### config.mk
export PLATFORM = asap7
export DESIGN_NAME = mul32_seq_ctrl
export DESIGN_NICKNAME = d
export VERILOG_FILES = /design/src/rtl/alu_pkg.sv /design/src/rtl/cla32bit.sv /design/src/rtl/mul32_seq_ctrl.sv
export SDC_FILE = /design/constraint.sdc
export NUM_CORES = 1
export LEC_CHECK = 0
export BUFFER_PORTS_ARGS = -buffer_cell BUFx2_ASAP7_75t_R
export CORE_ASPECT_RATIO = 0.75
export CORE_UTILIZATION = 40
export CORNER = BC
export DETAILED_ROUTE_END_ITERATION = 10
export PLACE_DENSITY_LB_ADDON = 0.05
export RECOVER_POWER = 25
export SETUP_SLACK_MARGIN = 40.0
export SLEW_MARGIN = 30
export SYNTH_ARGS = -nofsm -noshare
export SYNTH_HDL_FRONTEND = slang
export SYNTH_SLANG_ARGS = --single-unit
export TNS_END_PERCENT = 50
### constraint.sdc
# times in ps, capacitances in fF
create_clock -name clk -period 440 [get_ports clk]
set_input_delay 66 -clock clk [delete_from_list [all_inputs] [get_ports clk]]
set_output_delay 66 -clock clk [all_outputs]
set_load 2 [all_outputs]
### src/rtl/alu_pkg.sv
`timescale 1ns/1ps
// Shared ALU definitions: word/count widths and the multiplier state encoding.
package alu_pkg;
    localparam int WORD_W    = 32;
    localparam int CNT_W     = 6;
    localparam int MUL_ITERS = 32;

    typedef enum logic [2:0] {
        ST_IDLE   = 3'd0,
        ST_NEG_A  = 3'd1,
        ST_NEG_B  = 3'd2,
        ST_MUL    = 3'd3,
        ST_NEG_LO = 3'd4,
        ST_NEG_HI = 3'd5,
        ST_DONE   = 3'd6
    } mul_state_t;
endpackage

### src/rtl/cla32bit.sv
`timescale 1ns/1ps
// 32-bit adder: eight 4-bit carry-lookahead groups, group carries rippled.
import alu_pkg::*;

module cla32bit (
    input  logic [WORD_W-1:0] i_a,
    input  logic [WORD_W-1:0] i_b,
    input  logic              i_cin,
    output logic [WORD_W-1:0] o_sum,
    output logic              o_cout
);
    localparam int GRPS = WORD_W / 4;

    logic [WORD_W-1:0] w_p;
    logic [WORD_W-1:0] w_g;
    logic [GRPS-1:0]   w_grp_p;
    logic [GRPS-1:0]   w_grp_g;
    logic [GRPS-1:0]   w_gcin;
    logic              w_cout;

    assign w_p = i_a ^ i_b;
    assign w_g = i_a & i_b;

    for (genvar gi = 0; gi < GRPS; gi++) begin : g_grp
        logic [3:0] w_gp;
        logic [3:0] w_gg;
        logic [3:0] w_c;
        assign w_gp = w_p[4*gi +: 4];
        assign w_gg = w_g[4*gi +: 4];
        assign w_grp_p[gi] = &w_gp;
        assign w_grp_g[gi] = w_gg[3] | (w_gp[3] & w_gg[2]) | (w_gp[3] & w_gp[2] & w_gg[1])
                           | (w_gp[3] & w_gp[2] & w_gp[1] & w_gg[0]);
        assign w_c[0] = w_gcin[gi];
        assign w_c[1] = w_gg[0] | (w_gp[0] & w_gcin[gi]);
        assign w_c[2] = w_gg[1] | (w_gp[1] & w_gg[0]) | (w_gp[1] & w_gp[0] & w_gcin[gi]);
        assign w_c[3] = w_gg[2] | (w_gp[2] & w_gg[1]) | (w_gp[2] & w_gp[1] & w_gg[0])
                      | (w_gp[2] & w_gp[1] & w_gp[0] & w_gcin[gi]);
        assign o_sum[4*gi +: 4] = w_gp ^ w_c;
    end

    // Ripple the group carries from the group propagate/generate terms.
    always_comb begin
        logic w_c;
        w_gcin = '0;
        w_c    = i_cin;
        for (int i = 0; i < GRPS; i++) begin
            w_gcin[i] = w_c;
            w_c       = w_grp_g[i] | (w_grp_p[i] & w_c);
        end
        w_cout = w_c;
    end

    assign o_cout = w_cout;
endmodule

### src/rtl/mul32_seq_ctrl.sv
`timescale 1ns/1ps
// Sequential 32x32->64 multiplier: operand negation, 32 shift-add steps and
// result negation all share one 32-bit adder.
import alu_pkg::*;

module mul32_seq_ctrl #(
    parameter bit SIGNED_SUPPORT = 1'b1
) (
    input  logic              clk,
    input  logic              clr_n,
    input  logic              start,
    input  logic              signed_op,
    input  logic [WORD_W-1:0] a,
    input  logic [WORD_W-1:0] b,
    output logic              busy,
    output logic              done,
    output logic [WORD_W-1:0] hi,
    output logic [WORD_W-1:0] lo
);
    mul_state_t        r_state, w_nxt;
    logic [WORD_W-1:0] r_mcand, r_acc_hi, r_lo_q;
    logic [CNT_W-1:0]  r_cnt;
    logic              r_neg_a, r_neg_b, r_neg_p, r_c_q;

    logic [WORD_W-1:0] w_add_a, w_add_b, w_sum;
    logic              w_add_cin, w_cout;
    logic              w_s, w_na, w_nb, w_last;

    assign w_s    = signed_op & SIGNED_SUPPORT;
    assign w_na   = w_s & a[WORD_W-1];
    assign w_nb   = w_s & b[WORD_W-1];
    assign w_last = (r_cnt == CNT_W'(MUL_ITERS - 1));

    cla32bit u_add (
        .i_a    (w_add_a),
        .i_b    (w_add_b),
        .i_cin  (w_add_cin),
        .o_sum  (w_sum),
        .o_cout (w_cout)
    );

    // Next-state and adder operand selection; negation is ~x + 1 (or + saved carry).
    always_comb begin
        w_nxt     = r_state;
        w_add_a   = '0;
        w_add_b   = '0;
        w_add_cin = 1'b0;
        case (r_state)
            ST_IDLE: begin
                if (start)
                    w_nxt = w_na ? ST_NEG_A : (w_nb ? ST_NEG_B : ST_MUL);
            end
            ST_NEG_A: begin
                w_add_a   = ~r_mcand;
                w_add_cin = 1'b1;
                w_nxt     = r_neg_b ? ST_NEG_B : ST_MUL;
            end
            ST_NEG_B: begin
                w_add_a   = ~r_lo_q;
                w_add_cin = 1'b1;
                w_nxt     = ST_MUL;
            end
            ST_MUL: begin
                w_add_a = r_acc_hi;
                w_add_b = r_lo_q[0] ? r_mcand : '0;
                if (w_last)
                    w_nxt = r_neg_p ? ST_NEG_LO : ST_DONE;
            end
            ST_NEG_LO: begin
                w_add_a   = ~r_lo_q;
                w_add_cin = 1'b1;
                w_nxt     = ST_NEG_HI;
            end
            ST_NEG_HI: begin
                w_add_a   = ~r_acc_hi;
                w_add_cin = r_c_q;
                w_nxt     = ST_DONE;
            end
            ST_DONE: w_nxt = ST_IDLE;
            default: w_nxt = ST_IDLE;
        endcase
    end

    // State register.
    always_ff @(posedge clk or negedge clr_n) begin
        if (!clr_n) r_state <= ST_IDLE;
        else        r_state <= w_nxt;
    end

    // Datapath registers: load on start, then negate / shift-add in place.
    always_ff @(posedge clk or negedge clr_n) begin
        if (!clr_n) begin
            r_mcand  <= '0;
            r_acc_hi <= '0;
            r_lo_q   <= '0;
            r_cnt    <= '0;
            r_neg_a  <= 1'b0;
            r_neg_b  <= 1'b0;
            r_neg_p  <= 1'b0;
            r_c_q    <= 1'b0;
        end else begin
            case (r_state)
                ST_IDLE: begin
                    if (start) begin
                        r_mcand  <= a;
                        r_lo_q   <= b;
                        r_acc_hi <= '0;
                        r_cnt    <= '0;
                        r_neg_a  <= w_na;
                        r_neg_b  <= w_nb;
                        r_neg_p  <= w_na ^ w_nb;
                    end
                end
                ST_NEG_A: r_mcand <= w_sum;
                ST_NEG_B: r_lo_q  <= w_sum;
                ST_MUL: begin
                    r_acc_hi <= {w_cout, w_sum[WORD_W-1:1]};
                    r_lo_q   <= {w_sum[0], r_lo_q[WORD_W-1:1]};
                    r_cnt    <= r_cnt + 1'b1;
                end
                ST_NEG_LO: begin
                    r_lo_q <= w_sum;
                    r_c_q  <= w_cout;
                end
                ST_NEG_HI: r_acc_hi <= w_sum;
                default: ;
            endcase
        end
    end

    assign busy = (r_state != ST_IDLE);
    assign done = (r_state == ST_DONE);
    assign hi   = r_acc_hi;
    assign lo   = r_lo_q;
endmodule

# Yosys cells after proc, flatten, opt, wreduce, memory -nomap -nowiden
# Index checks and enable logic that the tools add are counted.
[totals]
reg_bits = 108
input_bits = 68
[classes]
add_sub_neg = 1
eq_ne = 9
muxes = 19
n_bitwise = 216
n_reduce_logical = 22
[op_table]
columns = ["operator", "count"]
rows = [
  ["32-bit one-hot mux with 3 select lines", 2],
  ["32-bit two-way mux", 5],
  ["32-bit one-hot mux with 4 select lines", 1],
  ["1-bit AND", 122],
  ["32-bit NOT", 3],
  ["1-bit OR", 80],
  ["32-bit one-hot mux with 2 select lines", 1],
  ["32-bit AND", 1],
  ["4-bit AND reduction", 8],
  ["32-bit XOR", 1],
  ["4-bit XOR", 8],
  ["3-bit one-hot mux with 6 select lines", 1],
  ["6-bit one-hot mux with 2 select lines", 1],
  ["2-bit AND reduction", 6],
  ["3-bit == test, second input constant", 3],
  ["3-bit nonzero test", 3],
  ["6-bit by 1-bit adder with 6-bit output, second input constant", 1],
  ["3-bit by 2-bit == test with 1-bit output, second input constant", 2],
  ["6-bit by 5-bit == test with 1-bit output, second input constant", 1],
  ["3-bit two-way mux", 2],
  ["6-bit two-way mux", 1],
  ["2-bit two-way mux", 2],
  ["2-bit inequality test, second input constant", 2],
  ["2-bit nonzero test", 2],
  ["other kinds (7)", 8],
]

# Logic depth before layout (Yosys ltp)
# Gate-level depths: netlist (run 1).
[depth]
ltp_word = 25
ltp_mapped = 24
depth_no_buf = 18

# Hierarchy
# A second synthesis (run 1) with hierarchy kept.
[unflattened]
hier_cells = 915
area_unflattened_um2 = 128.581
[by_module_without_submodules]
columns = ["module", "instances", "cells_each", "area_per_inst_um2", "seq_area_each_um2"]
rows = [
  ["mul32_seq_ctrl", 1, 732, 106.915, 40.941],
  ["cla32bit", 1, 183, 21.666, 0.000],
]

# Worst setup path before layout (run 1)
# No wires, ideal clock.
[synth_path]
path_kind = "register to register"
start = "register r_state[0]"
end = "register r_mcand[27]"
setup_time_ps = 15.2
arrival_ps = 472.1
t_required_ps = 424.8
path_slack_ps = -47.4
path_stages_with_launch = 24
path_buffers = 5
path_cell_list = "DFFASRHQNx1 BUFx6f BUFx12f BUFx2 AND2x2 OA211x2 AOI21x1 XNOR2x2 OA21x2 AND3x1 AND3x1 AO21x1 BUFx6f AO32x1 AO21x1 BUFx3 FAx1 AND2x2 OR3x1 AO32x1 XNOR2x2 NAND2x1 OA211x2 AOI21x1"
[synth_via]
elab_chain_len = 23
word_cells_on_any_way = 92
classes_between = "eq/ne (6); mux (4); bitwise (71); reduce/logical (11)"
[synth_lines]
columns = ["element", "line_no", "source"]
rows = [
  ["from (decl)", "mul32_seq_ctrl.sv:20", "mul_state_t r_state, w_nxt;"],
  ["from (signal assigned)", "mul32_seq_ctrl.sv:87", "else r_state <= w_nxt;"],
  ["3-bit == test or 3-bit by 2-bit == test with 1-bit output (tied branches)", "mul32_seq_ctrl.sv:48", "case (r_state)"],
  ["2-bit OR reduction (no line)", "--", ""],
  ["32-bit one-hot mux with 4 select lines", "mul32_seq_ctrl.sv:48", ""],
  ["32-bit XOR or 32-bit AND (tied branches)", "cla32bit.sv:21, cla32bit.sv:22", ""],
  ["1-bit AND, on equally long branches", "cla32bit.sv:31, cla32bit.sv:32", ""],
  ["1-bit OR (tied with other cells)", "cla32bit.sv:31", "assign w_grp_g[gi] = w_gg[3] | (w_gp[3] & w_gg[2]) | (w_gp[3] & w_gp[2] & w_gg[1])"],
  ["1-bit OR or 1-bit AND (tied branches)", "cla32bit.sv:31, cla32bit.sv:32", ""],
  ["1-bit OR", "cla32bit.sv:32", "| (w_gp[3] & w_gp[2] & w_gp[1] & w_gg[0]);"],
  ["(+7 left out)", "--", ""],
  ["1-bit AND", "cla32bit.sv:48", "w_c = w_grp_g[i] | (w_grp_p[i] & w_c);"],
  ["1-bit OR", "cla32bit.sv:48", ""],
  ["1-bit AND", "cla32bit.sv:48", ""],
  ["1-bit OR", "cla32bit.sv:48", ""],
  ["1-bit AND", "cla32bit.sv:37", "| (w_gp[2] & w_gp[1] & w_gp[0] & w_gcin[gi]);"],
  ["1-bit OR", "cla32bit.sv:37", ""],
  ["4-bit XOR", "cla32bit.sv:38", "assign o_sum[4*gi +: 4] = w_gp ^ w_c;"],
  ["32-bit one-hot mux with 2 select lines", "mul32_seq_ctrl.sv:102", "case (r_state)"],
  ["to (signal assigned)", "mul32_seq_ctrl.sv:114", "ST_NEG_A: r_mcand <= w_sum;"],
  ["to (decl)", "mul32_seq_ctrl.sv:21", "logic [WORD_W-1:0] r_mcand, r_acc_hi, r_lo_q;"],
]
# Several ways; a longest one is shown, not always the timed one.
# A chain may end at the register's enable or synchronous reset.

# Final worst setup path (run 1)
[layout_path]
start = "register r_state[0]"
end = "register r_lo_q[27], in the netlist lo[27]"
[layout_via]
elab_chain_len = 23
word_cells_on_any_way = 92
classes_between = "eq/ne (6); mux (4); bitwise (71); reduce/logical (11)"
[layout_lines]
columns = ["element", "line_no", "source"]
rows = [
  ["3-bit == test or 3-bit by 2-bit == test with 1-bit output (tied branches)", "mul32_seq_ctrl.sv:48, mul32_seq_ctrl.sv:102", ""],
  ["2-bit OR reduction (no line)", "--", ""],
  ["32-bit one-hot mux with 4 select lines", "mul32_seq_ctrl.sv:48", ""],
  ["32-bit XOR or 32-bit AND (tied branches)", "cla32bit.sv:21, cla32bit.sv:22", ""],
  ["1-bit AND, on equally long branches", "cla32bit.sv:31, cla32bit.sv:32", ""],
  ["1-bit OR (tied with other cells)", "cla32bit.sv:31", ""],
  ["1-bit OR or 1-bit AND (tied branches)", "cla32bit.sv:31, cla32bit.sv:32", ""],
  ["1-bit OR", "cla32bit.sv:32", ""],
  ["(+7 left out)", "--", ""],
  ["1-bit AND", "cla32bit.sv:48", ""],
  ["1-bit OR", "cla32bit.sv:48", ""],
  ["1-bit AND", "cla32bit.sv:48", ""],
  ["1-bit OR", "cla32bit.sv:48", ""],
  ["1-bit AND", "cla32bit.sv:37", ""],
  ["1-bit OR", "cla32bit.sv:37", ""],
  ["4-bit XOR", "cla32bit.sv:38", ""],
  ["32-bit one-hot mux with 3 select lines", "mul32_seq_ctrl.sv:102", ""],
  ["to (signal assigned)", "mul32_seq_ctrl.sv:115", "ST_NEG_B: r_lo_q <= w_sum;"],
  ["to (signal assigned)", "mul32_seq_ctrl.sv:118", "r_lo_q <= {w_sum[0], r_lo_q[WORD_W-1:1]};"],
  ["to (signal assigned)", "mul32_seq_ctrl.sv:122", "r_lo_q <= w_sum;"],
  ["to (decl)", "mul32_seq_ctrl.sv:21", ""],
]
# Several ways; a longest one is shown, not always the timed one.

==> impl_results.md, run 1 <==
* Outcome: finished, violations left
* Failing checks: setup timing
* Setup TNS at -164.2 ps
* DR WL/cell at 2.901 um
* First-pass GRT wire length at 6.426 mm
* Final min period at 458.5 ps
* Yosys top cell area share at 29.64%
* Initial core utilization at 40.55%
* Max FO, Critical Path at 7
* Total track usage at 12.32%
* RSZ-0062 raised after global routing: yes
* Die Width at 23.46 um
* Critical Path AT at 490 ps
* XOR/XNOR share of the synthesized area at 5.583%
* FF-to-FF Start: r_state[0]
* Worst setup margin at -18.47 ps
* Hpwl dp at 3.306 mm
* Adder-Cell Fraction of Synth Area at 1.478%
* Reg2reg end: lo[27]
* Fill count at 1,911
* Max-cap violations at 0
* Crit path max-delay cell type: DFFASRHQNx1
* Critical Path Start: r_state[0]
* Slew margin rel. at 50.33%
* Final Routed Wirelength at 4.412 mm
* Core Rows at 59
* TritonCTS sink count at 108
* Grt total ovfl at 0
* Largest cells by area after synthesis: DFFASRHQNx1 (30%), AO21x1 (8.1%), OA211x2 (5.5%)
* Worst Path Class, Setup: flop to flop
* Worst path cell trace: BUFx3 > BUFx6f > AND3x4 > INVx3 > OA211x2 > AND2x2 > AO32x2 > OA211x2 > OA211x2 > AO21x2 > AO32x1 > AO21x2 > FAx1 > BUFx3 > AO21x1 > AO32x1 > XNOR2x2 > BUFx6f > AO21x1 > OA21x2
* Antenna cells at 0
* Max incr delay on CP at 56 ps
* Remaining DRCs at 0
* Placer Congestion at 0.5991
* H-tree levels at 3
* CTS root buffer: BUFx8
* Synth cell count leaders: AO21x1 (128), INVx1 (121), DFFASRHQNx1 (108), BUFx2 (88), OA21x2 (67)
* Clk buf depth at 2
* Antenna Nets Post-Route at 0
* Vias per Instance at 8.219
* Hold Violations, Final at 0
* Tcrit/Tclk final at 104.2%
* Synthesized cell area at 138.1 sq um
* Sequential area share after synthesis at 29.64%
* 1st-iter DRT viols at 347
* Die area at 424.4 sq um
* FF-to-FF setup slack at -18 ps
* Main combinational cell family by area after synthesis: compound AO/OA/AOI/OAI gates
* Worst skew pair latency at 46 ps
* Primary FF master, synth: DFFASRHQNx1
* Post-synth ARST share at 100.0%
* Area taken by multi-input logic gates at 84.42 sq um
* Largest net degree at the start of global routing at 49
* IO Pins at 134
* TritonCTS clock tree: done
* Max Freq at 2.181 GHz
* Seq cells post-synth at 108
* Max-slew violation count at 0
* Post-CTS Hold Buffers at 0
* Routed via count at 12,500
* Clock transition at path regs at 17 ps
* Cell mode on critical path: OA211x2
* Most frequent cell after synthesis: AO21x1
* Port Buffers at 133
* Crit start category: flop
* Core Region at 340.6 sq um
* Number of global-route vias before repair at 10,470
* CTS buffer count at 9
* Clock Skew at 3.991 ps
* Synth area leader: DFFASRHQNx1
* Setup crit end: lo[27]
* Die Ht at 18.09 um
* Area grow syn2layout at 20.73%
* Worst Tran Pin Value at 158.9 ps
* Yosys warning count at 1
* Simple-gate share of the synthesized area at 16.23%
* Synth unique cells at 43
* Critical Path RT at 472 ps
* Synth Area per Inst at 0.1257 sq um
* Setup violators final at 16
* Drt pass-1 iters at 4
* Post-layout net count at 1,476
* Reg area at 40.94 sq um
* R2R depth at 20
* Share of layout cells above drive strength 1 at 41.34%
* Setup crit end kind: flop
* Synth Instances at 1,099
* Worst min-delay path class: input pin to async pin
* Complex-gate fraction of the synthesized area at 37.34%
-- cell type report --
class                      instances  area share, %
tie                              108          2.832
sequential                       108          24.55
multi-input combinational        765          50.62
inverter                         125          3.339
clock inverter                     6         0.9441
clock buffer                      10          1.084
tap                              118          2.063
timing repair buffer             281          14.57
-- routing by layer --
layer  global-route usage (%)  routed length, um  up-vias
M4                      4.552                542      104
M5                      1.782                 83        0
M6                          0                  0        0
M3                      20.55               1812      906
M1                          -                  -     4378
M2                      33.96               1974     7113
M7                          0                  0        -
-- cell usage in the layout, fill, tap and decap left out, types with 7 or more instances in the layout --
cell,netlist,routed
AO32x1,42,42
OA22x2,7,7
TIEHIx1,1,108
XNOR2x2,40,40
AO21x2,1,7
FAx1,10,10
XOR2x2,7,7
BUFx2,88,135
AOI21x1,55,55
INVx1,121,120
OR3x1,46,46
NAND2x1,50,49
NAND3x1,7,7
BUFx6f,3,21
OA21x2,67,67
OR2x2,14,14
BUFx3,7,122
BUFx8,0,9
AO21x1,128,122
AND2x2,51,46
AO221x1,22,22
NOR2x1,37,34
OA211x2,65,65
DFFASRHQNx1,108,108
OAI22x1,13,13
AO22x1,9,9
OAI21x1,17,17
AOI22x1,20,20
AND3x1,36,33
-- metrics by stage --
step	setup WS [ps]	area [sq um]	instances	util [%]	hold slack (ps)
2_1_floorplan	-34.86	143.2	1206	-	39.73
3_3_place_gp	-15.64	160.3	1485	47.07	42.70
3_5_place_dp	-16.33	160.5	1486	47.13	42.19
4_1_cts	-13.21	165.5	1513	48.57	42.08
5_1_grt	-27.91	166.8	1521	48.96	41.99
6_report	-18.47	166.8	1521	48.96	42.29
-- sequential cells by signal, summed over array words and instances (netlist names) --
| name | cells |
|---|---|
| r_mcand | 32 |
| r_state | 3 |
| r_cnt | 6 |
| r_neg_b | 1 |
| r_c_q | 1 |
| hi | 32 |
| r_neg_p | 1 |
| lo | 32 |
-- worst min-delay path by stage --
stage | start | end | slack (ps) | cells past startpoint
floorplan | lo[2] | lo[2] | 40 | 1
global placement | r_mcand[19] | r_mcand[19] | 43 | 1
detailed placement | r_mcand[19] | r_mcand[19] | 42 | 1
CTS | signed_op | r_neg_b | 42 | 3
global route | signed_op | r_neg_b | 42 | 3
finish | clr_n | r_mcand[21] | 42 | 1
-- worst max-delay path: cells and delay by family (launching register included) --
family	cells	cell delay, ps
flip-flops	1	56
AO/OA/AOI/OAI	11	229
AND/OR/NAND/NOR	2	37
adder cells (fa/ha/maj)	1	20
XOR/XNOR	1	24
buffers and inverters	5	73
-- timing repair --
action / 4_1_cts / 5_1_grt
setup buffers: 9 / 8
hold endpoints to repair: 0 / 0
pin swaps: 36 / 23
cloned: 2 / 0
gates resized for setup: 15 / 14
setup endpoints to repair: 54 / 62
-- logic make-up (layout without fill, tap and decap cells) --
kind of cell    Yosys count  count (layout)
compound gates          459             459
simple gates            248             248
buf+inv                 225             422
flops                   108             108
xor+xnor                 48              48
fa+ha+maj                10              10
other cells               1             108
Power of run 1 is left out: the tool's default activity adds up to more than one toggle a clock period on the data nets, which glitch-free logic cannot reach.
==> inputs of run 2 (changes only) <==
CORE_ASPECT_RATIO = default   (was 0.75)
SETUP_SLACK_MARGIN = 15.0   (was 40.0)
==> run 2 against run 1 <==
Effect of this change: the run still ends with setup timing unresolved; count of clock-buffer cells in the layout is the same; final cell count rose by 2.2%; first-iteration DRC count rose by 13%; flip-flop and latch count unchanged; critical path type unchanged.
==> impl_results.md, run 2 (synthesis results as in run 1) <==
* Hold Violations, Final at 0
* Tcrit/Tclk final at 103.3%
* Max FO, Critical Path at 9
* Hpwl dp at 3.184 mm
* 1st-iter DRT viols at 392
* Setup crit end kind: flop
* Vias per Instance at 7.983
* CTS root buffer: BUFx4
* Worst path cell trace: BUFx6f > BUFx3 > AND2x2 > OA211x2 > AOI21x1 > XNOR2x2 > NAND2x1 > AO31x2 > OA211x2 > AO21x1 > BUFx3 > AND3x1 > OR2x2 > FAx1 > AND2x2 > OR3x1 > AO32x1 > XNOR2x2 > NAND2x1 > OA211x2 > AOI21x1
* Worst min-delay path class: input pin to async pin
* Die Width at 20.58 um
* Core Rows at 68
* Core Region at 340.1 sq um
* Slew margin rel. at 40.21%
* Critical Path RT at 480 ps
* Port Buffers at 133
* Failing checks: setup timing
* Final core utilization at 49.21%
* FF-to-FF setup slack at -15 ps
* DR WL/cell at 2.708 um
* Crit start category: flop
* Initial core utilization at 40.62%
* Remaining DRCs at 0
* Die area at 423.7 sq um
* Clock Skew at 5.267 ps
* Critical Path Start: r_state[0]
* R2R depth at 21
* Post-layout net count at 1,492
* Setup crit end: r_mcand[23]
* Routed via count at 12,410
* Worst skew pair latency at 56 ps
* Clock transition at path regs at 25 ps
* Grt total ovfl at 0
* Worst Path Class, Setup: flop to flop
* First-pass GRT wire length at 6.217 mm
* Area grow syn2layout at 21.13%
* Critical Path AT at 495 ps
* TritonCTS clock tree: done
* Max Freq at 2.200 GHz
* Final min period at 454.6 ps
* Setup violators final at 14
* Number of global-route vias before repair at 10,610
* Outcome: finished, violations left
* Clk buf depth at 2
* Max incr delay on CP at 45 ps
* Cell mode on critical path: OA211x2
* Share of layout cells above drive strength 1 at 41.86%
* CTS buffer count at 9
* Crit path max-delay cell type: DFFASRHQNx1
* Total track usage at 11.82%
* RSZ-0062 raised after global routing: yes
* Antenna Nets Post-Route at 0
* Largest net degree at the start of global routing at 49
* Final Routed Wirelength at 4.211 mm
* Max-slew violation count at 0
* FF-to-FF Start: r_state[0]
* IO Pins at 134
* Setup TNS at -122.6 ps
* Placer Congestion at 0.5901
* H-tree levels at 3
* Fill count at 1,944
* Hold WS at 21.91 ps
* Worst slack, placed at -23.38 ps
* Commonest cells after routing, fill and taps aside: BUFx2 (136), BUFx3 (131), AO21x1 (122), INVx1 (121)
* Worst Tran Pin Value at 191.3 ps
* Max-cap violations at 0
* TritonCTS sink count at 108
* Reg2reg end: r_mcand[23]
* Antenna cells at 0
* Most common cell after layout, fill and taps aside: BUFx2
* Worst setup margin at -14.55 ps
* Die Ht at 20.58 um
* Drt pass-1 iters at 4
run 2: worst min-delay path by stage:
stage / to / slack [ps] / cells past startpoint
after floorplan: lo[2] / 40 / 1
after global placement: hi[10] / 43 / 1
after detailed placement: hi[10] / 44 / 1
after CTS: r_cnt[1] / 27 / 1
after global routing: r_cnt[1] / 21 / 1
final: r_cnt[1] / 22 / 1
run 2: per-stage QoR:
step	instances	instance area, sq um
3_3_place_gp	1511	161.7
5_1_grt	1555	167.3
4_1_cts	1550	166.6
3_5_place_dp	1512	161.8
2_1_floorplan	1206	143.2
6_report	1555	167.3
run 2: repair_timing:
| action | 4_1_cts | 5_1_grt |
|---|---|---|
| gates cloned | 3 | 0 |
| pin swaps | 39 | 17 |
| endpoints found under the setup margin | 39 | 42 |
| gates resized for setup | 20 | 9 |
| hold buffers | 0 | 0 |
| setup buffers | 19 | 5 |
run 2: layout make-up:
cell class	instances	area (sq um)	share of cell area, %
Tie cell	108	4.724	2.823
Timing Repair Buffer	297	25.66	15.33
Clock buffer	10	1.152	0.6883
Inverter	125	5.584	3.337
Sequential cell	108	40.94	24.47
Clock inverter	6	1.021	0.6099
Multi-Input combinational cell	765	84.29	50.37
Tap cell	136	3.966	2.370
run 2: layer usage:
layer  wire, um  track usage (%)
M2         1825            31.96
M3         1836            20.77
M4          485            3.779
M5           63            1.613
M6            0                0
M7            0                0
run 2: worst max-delay path: cells and delay by family (launching register included):
kind            cells  cell delay (ps)
xor+xnor            2               53
compound gates      8              159
buf+inv             3               54
simple gates        7              108
flops               1               45
fa+ha+maj           1               16
Power of run 2 is left out for the same reason.
==> inputs of run 3 (changes only) <==
BUFFER_PORTS_ARGS = default   (was -buffer_cell BUFx2_ASAP7_75t_R)
DONT_BUFFER_PORTS = 1   (was default)
==> run 3 against run 2 <==
Effect of this change: via count down 5.1%; wire length up 1.1%; count of clock-buffer cells in the layout up 2; sequential share of layout area up 1.4 points; utilization down 2.7 points; non-clock buffer count down 135; the flow still finishes with violations (setup timing); maximum frequency down 2.1%; final cell count down 8.7%; cell area down 5.6%; critical path type unchanged; flip-flop and latch count unchanged.
==> impl_results.md, run 3 (synthesis results as in run 1) <==
* Area grow syn2layout at 14.40%
* Failing checks: setup timing
* Top Family by Delay on Critical Path: compound AO/OA/AOI/OAI gates
* IO Pins at 134
* Worst min-delay path class: input pin to async pin
* Setup crit end: r_mcand[27]
* RSZ-0062 raised after global routing: yes
* Port Buffers at 0
* Critical Path Start: r_state[0]
* Worst Tran Pin Value at 202.9 ps
* Max Freq at 2.154 GHz
* Reg2reg end: r_mcand[27]
* Outcome: finished, violations left
* TritonCTS sink count at 108
* Commonest cells after routing, fill and taps aside: BUFx3 (127), AO21x1 (123), INVx1 (121), DFFASRHQNx1 (108), TIEHIx1 (108)
* Antenna cells at 0
* Worst setup margin at -24.17 ps
* Buffers & Inverters on Critical Path at 3
* Share of layout cells above drive strength 1 at 35.75%
* Antenna Nets Post-Route at 0
* Worst Path Class, Setup: flop to flop
* FF-to-FF Start: r_state[0]
* WL M4 at 526 um
* 1st-iter DRT viols at 323
* Core Rows at 68
* Critical Path AT at 505 ps
* Hold Violations, Final at 0
* Worst skew pair latency at 55 ps
* Clock Skew at 5.340 ps
* Placer Congestion at 0.5958
* FF-to-FF setup slack at -24 ps
* CTS buffer count at 9
* Cell mode on critical path: OA211x2
* Vias per Instance at 8.294
* Routed via count at 11,780
* Remaining DRCs at 0
* Final Routed Wirelength at 4.256 mm
* DR top layer: M5
* Core Region at 340.1 sq um
* M3 Wirelength at 1.850 mm
* CTS root buffer: BUFx4
* Final min period at 464.2 ps
* Largest net degree at the start of global routing at 59
* Drt pass-1 iters at 4
* Slew margin rel. at 36.59%
* Max FO, Critical Path at 8
* Placed inst area at 151.6 sq um
* Most common cell after layout, fill and taps aside: BUFx3
* Clock transition at path regs at 26 ps
* Critical Path Stages at 20
* Max incr delay on CP at 55 ps
* First-pass GRT wire length at 6.126 mm
* Hold WS at 5.347 ps
* Max-slew violation count at 0
* WL M2 at 1.782 mm
* Die area at 423.7 sq um
* Post-layout net count at 1,357
* Crit start category: flop
* Hpwl dp at 3.130 mm
* Initial core utilization at 40.62%
* Die Ht at 20.58 um
* Setup crit end kind: flop
* DR WL/cell at 2.997 um
* Grt total ovfl at 0
* Worst path cell trace: BUFx6f > BUFx6f > NAND2x2 > OAI21x1 > AO221x1 > AND2x2 > AO32x2 > OA211x2 > OA211x2 > AO21x2 > AO32x1 > AO21x2 > FAx1 > BUFx3 > AO21x1 > AO32x1 > XNOR2x2 > NAND2x1 > OA211x2 > AOI21x1
* Final core utilization at 46.47%
* R2R depth at 20
* Total track usage at 11.77%
* Fin area at 158.0 sq um
* Post-Place Cells at 1,374
* Max-cap violations at 0
* Die Width at 20.58 um
* Tcrit/Tclk final at 105.5%
* Setup violators final at 18
* Crit path max-delay cell type: DFFASRHQNx1
* H-tree levels at 3
* Number of global-route vias before repair at 10,040
* Clk buf depth at 2
* Critical Path RT at 481 ps
* TritonCTS clock tree: done
* Post-Layout Cell Count at 1,420
==> run 3: layout make-up <==
cell class                      instances  area [sq um]
Sequential cell                       108         40.94
Fill cell                            1877         182.0
Clock inverter                          4        0.8602
Timing Repair Buffer                  162         16.04
Tap cell                              136         3.966
Clock buffer                           12         1.560
Tie cell                              108         4.724
Inverter                              125         5.599
Multi-Input combinational cell        765         84.35
==> run 3: per-stage QoR <==
step	setup WS [ps]	TNS, ps
2_1_floorplan	-35.26	-111.0
6_report	-24.17	-188.1
3_5_place_dp	-31.38	-232.9
4_1_cts	-22.11	-108.3
5_1_grt	-34.45	-440.0
3_3_place_gp	-31.73	-245.3
==> run 3: worst min path at each step <==
| stage | start | to | slack (ps) | cells past startpoint |
|---|---|---|---|---|
| finish | clr_n | r_cnt[0] | 5 | 1 |
| global route | clr_n | r_cnt[0] | 2 | 1 |
| CTS | clr_n | r_mcand[25] | 9 | 1 |
| detailed placement | hi[10] | hi[10] | 42 | 1 |
| global placement | lo[20] | lo[20] | 42 | 1 |
| floorplan | lo[2] | lo[2] | 40 | 1 |
==> run 3: worst register-to-register path, stage delays in order (launching register included) <==
cell and delay, ps:
DFFASRHQNx1 55, BUFx6f 23, BUFx6f 20, NAND2x2 11
OAI21x1 10, AO221x1 27, AND2x2 17, AO32x2 29
OA211x2 29, OA211x2 26, AO21x2 23, AO32x1 24
AO21x2 22, FAx1 21, BUFx3 19, AO21x1 11
AO32x1 19, XNOR2x2 25, NAND2x1 6, OA211x2 26
AOI21x1 10
==> run 3: layer usage <==
metal | vias up | global-route usage [%]
M1 | 4140 | -
M2 | 6701 | 31.17
M3 | 849 | 20.84
M4 | 87 | 3.733
M5 | 0 | 2.135
M6 | 0 | 0
M7 | - | 0
==> run 3: repair_timing <==
action / CTS / global route
hold buffers: 3 / 0
setup buffers: 5 / 18
endpoints found under the hold margin: 58 / 0
gates cloned: 0 / 2
setup endpoints to repair: 37 / 40
pin swaps: 3 / 37
resized for setup: 10 / 28
Power of run 3 is left out for the same reason.
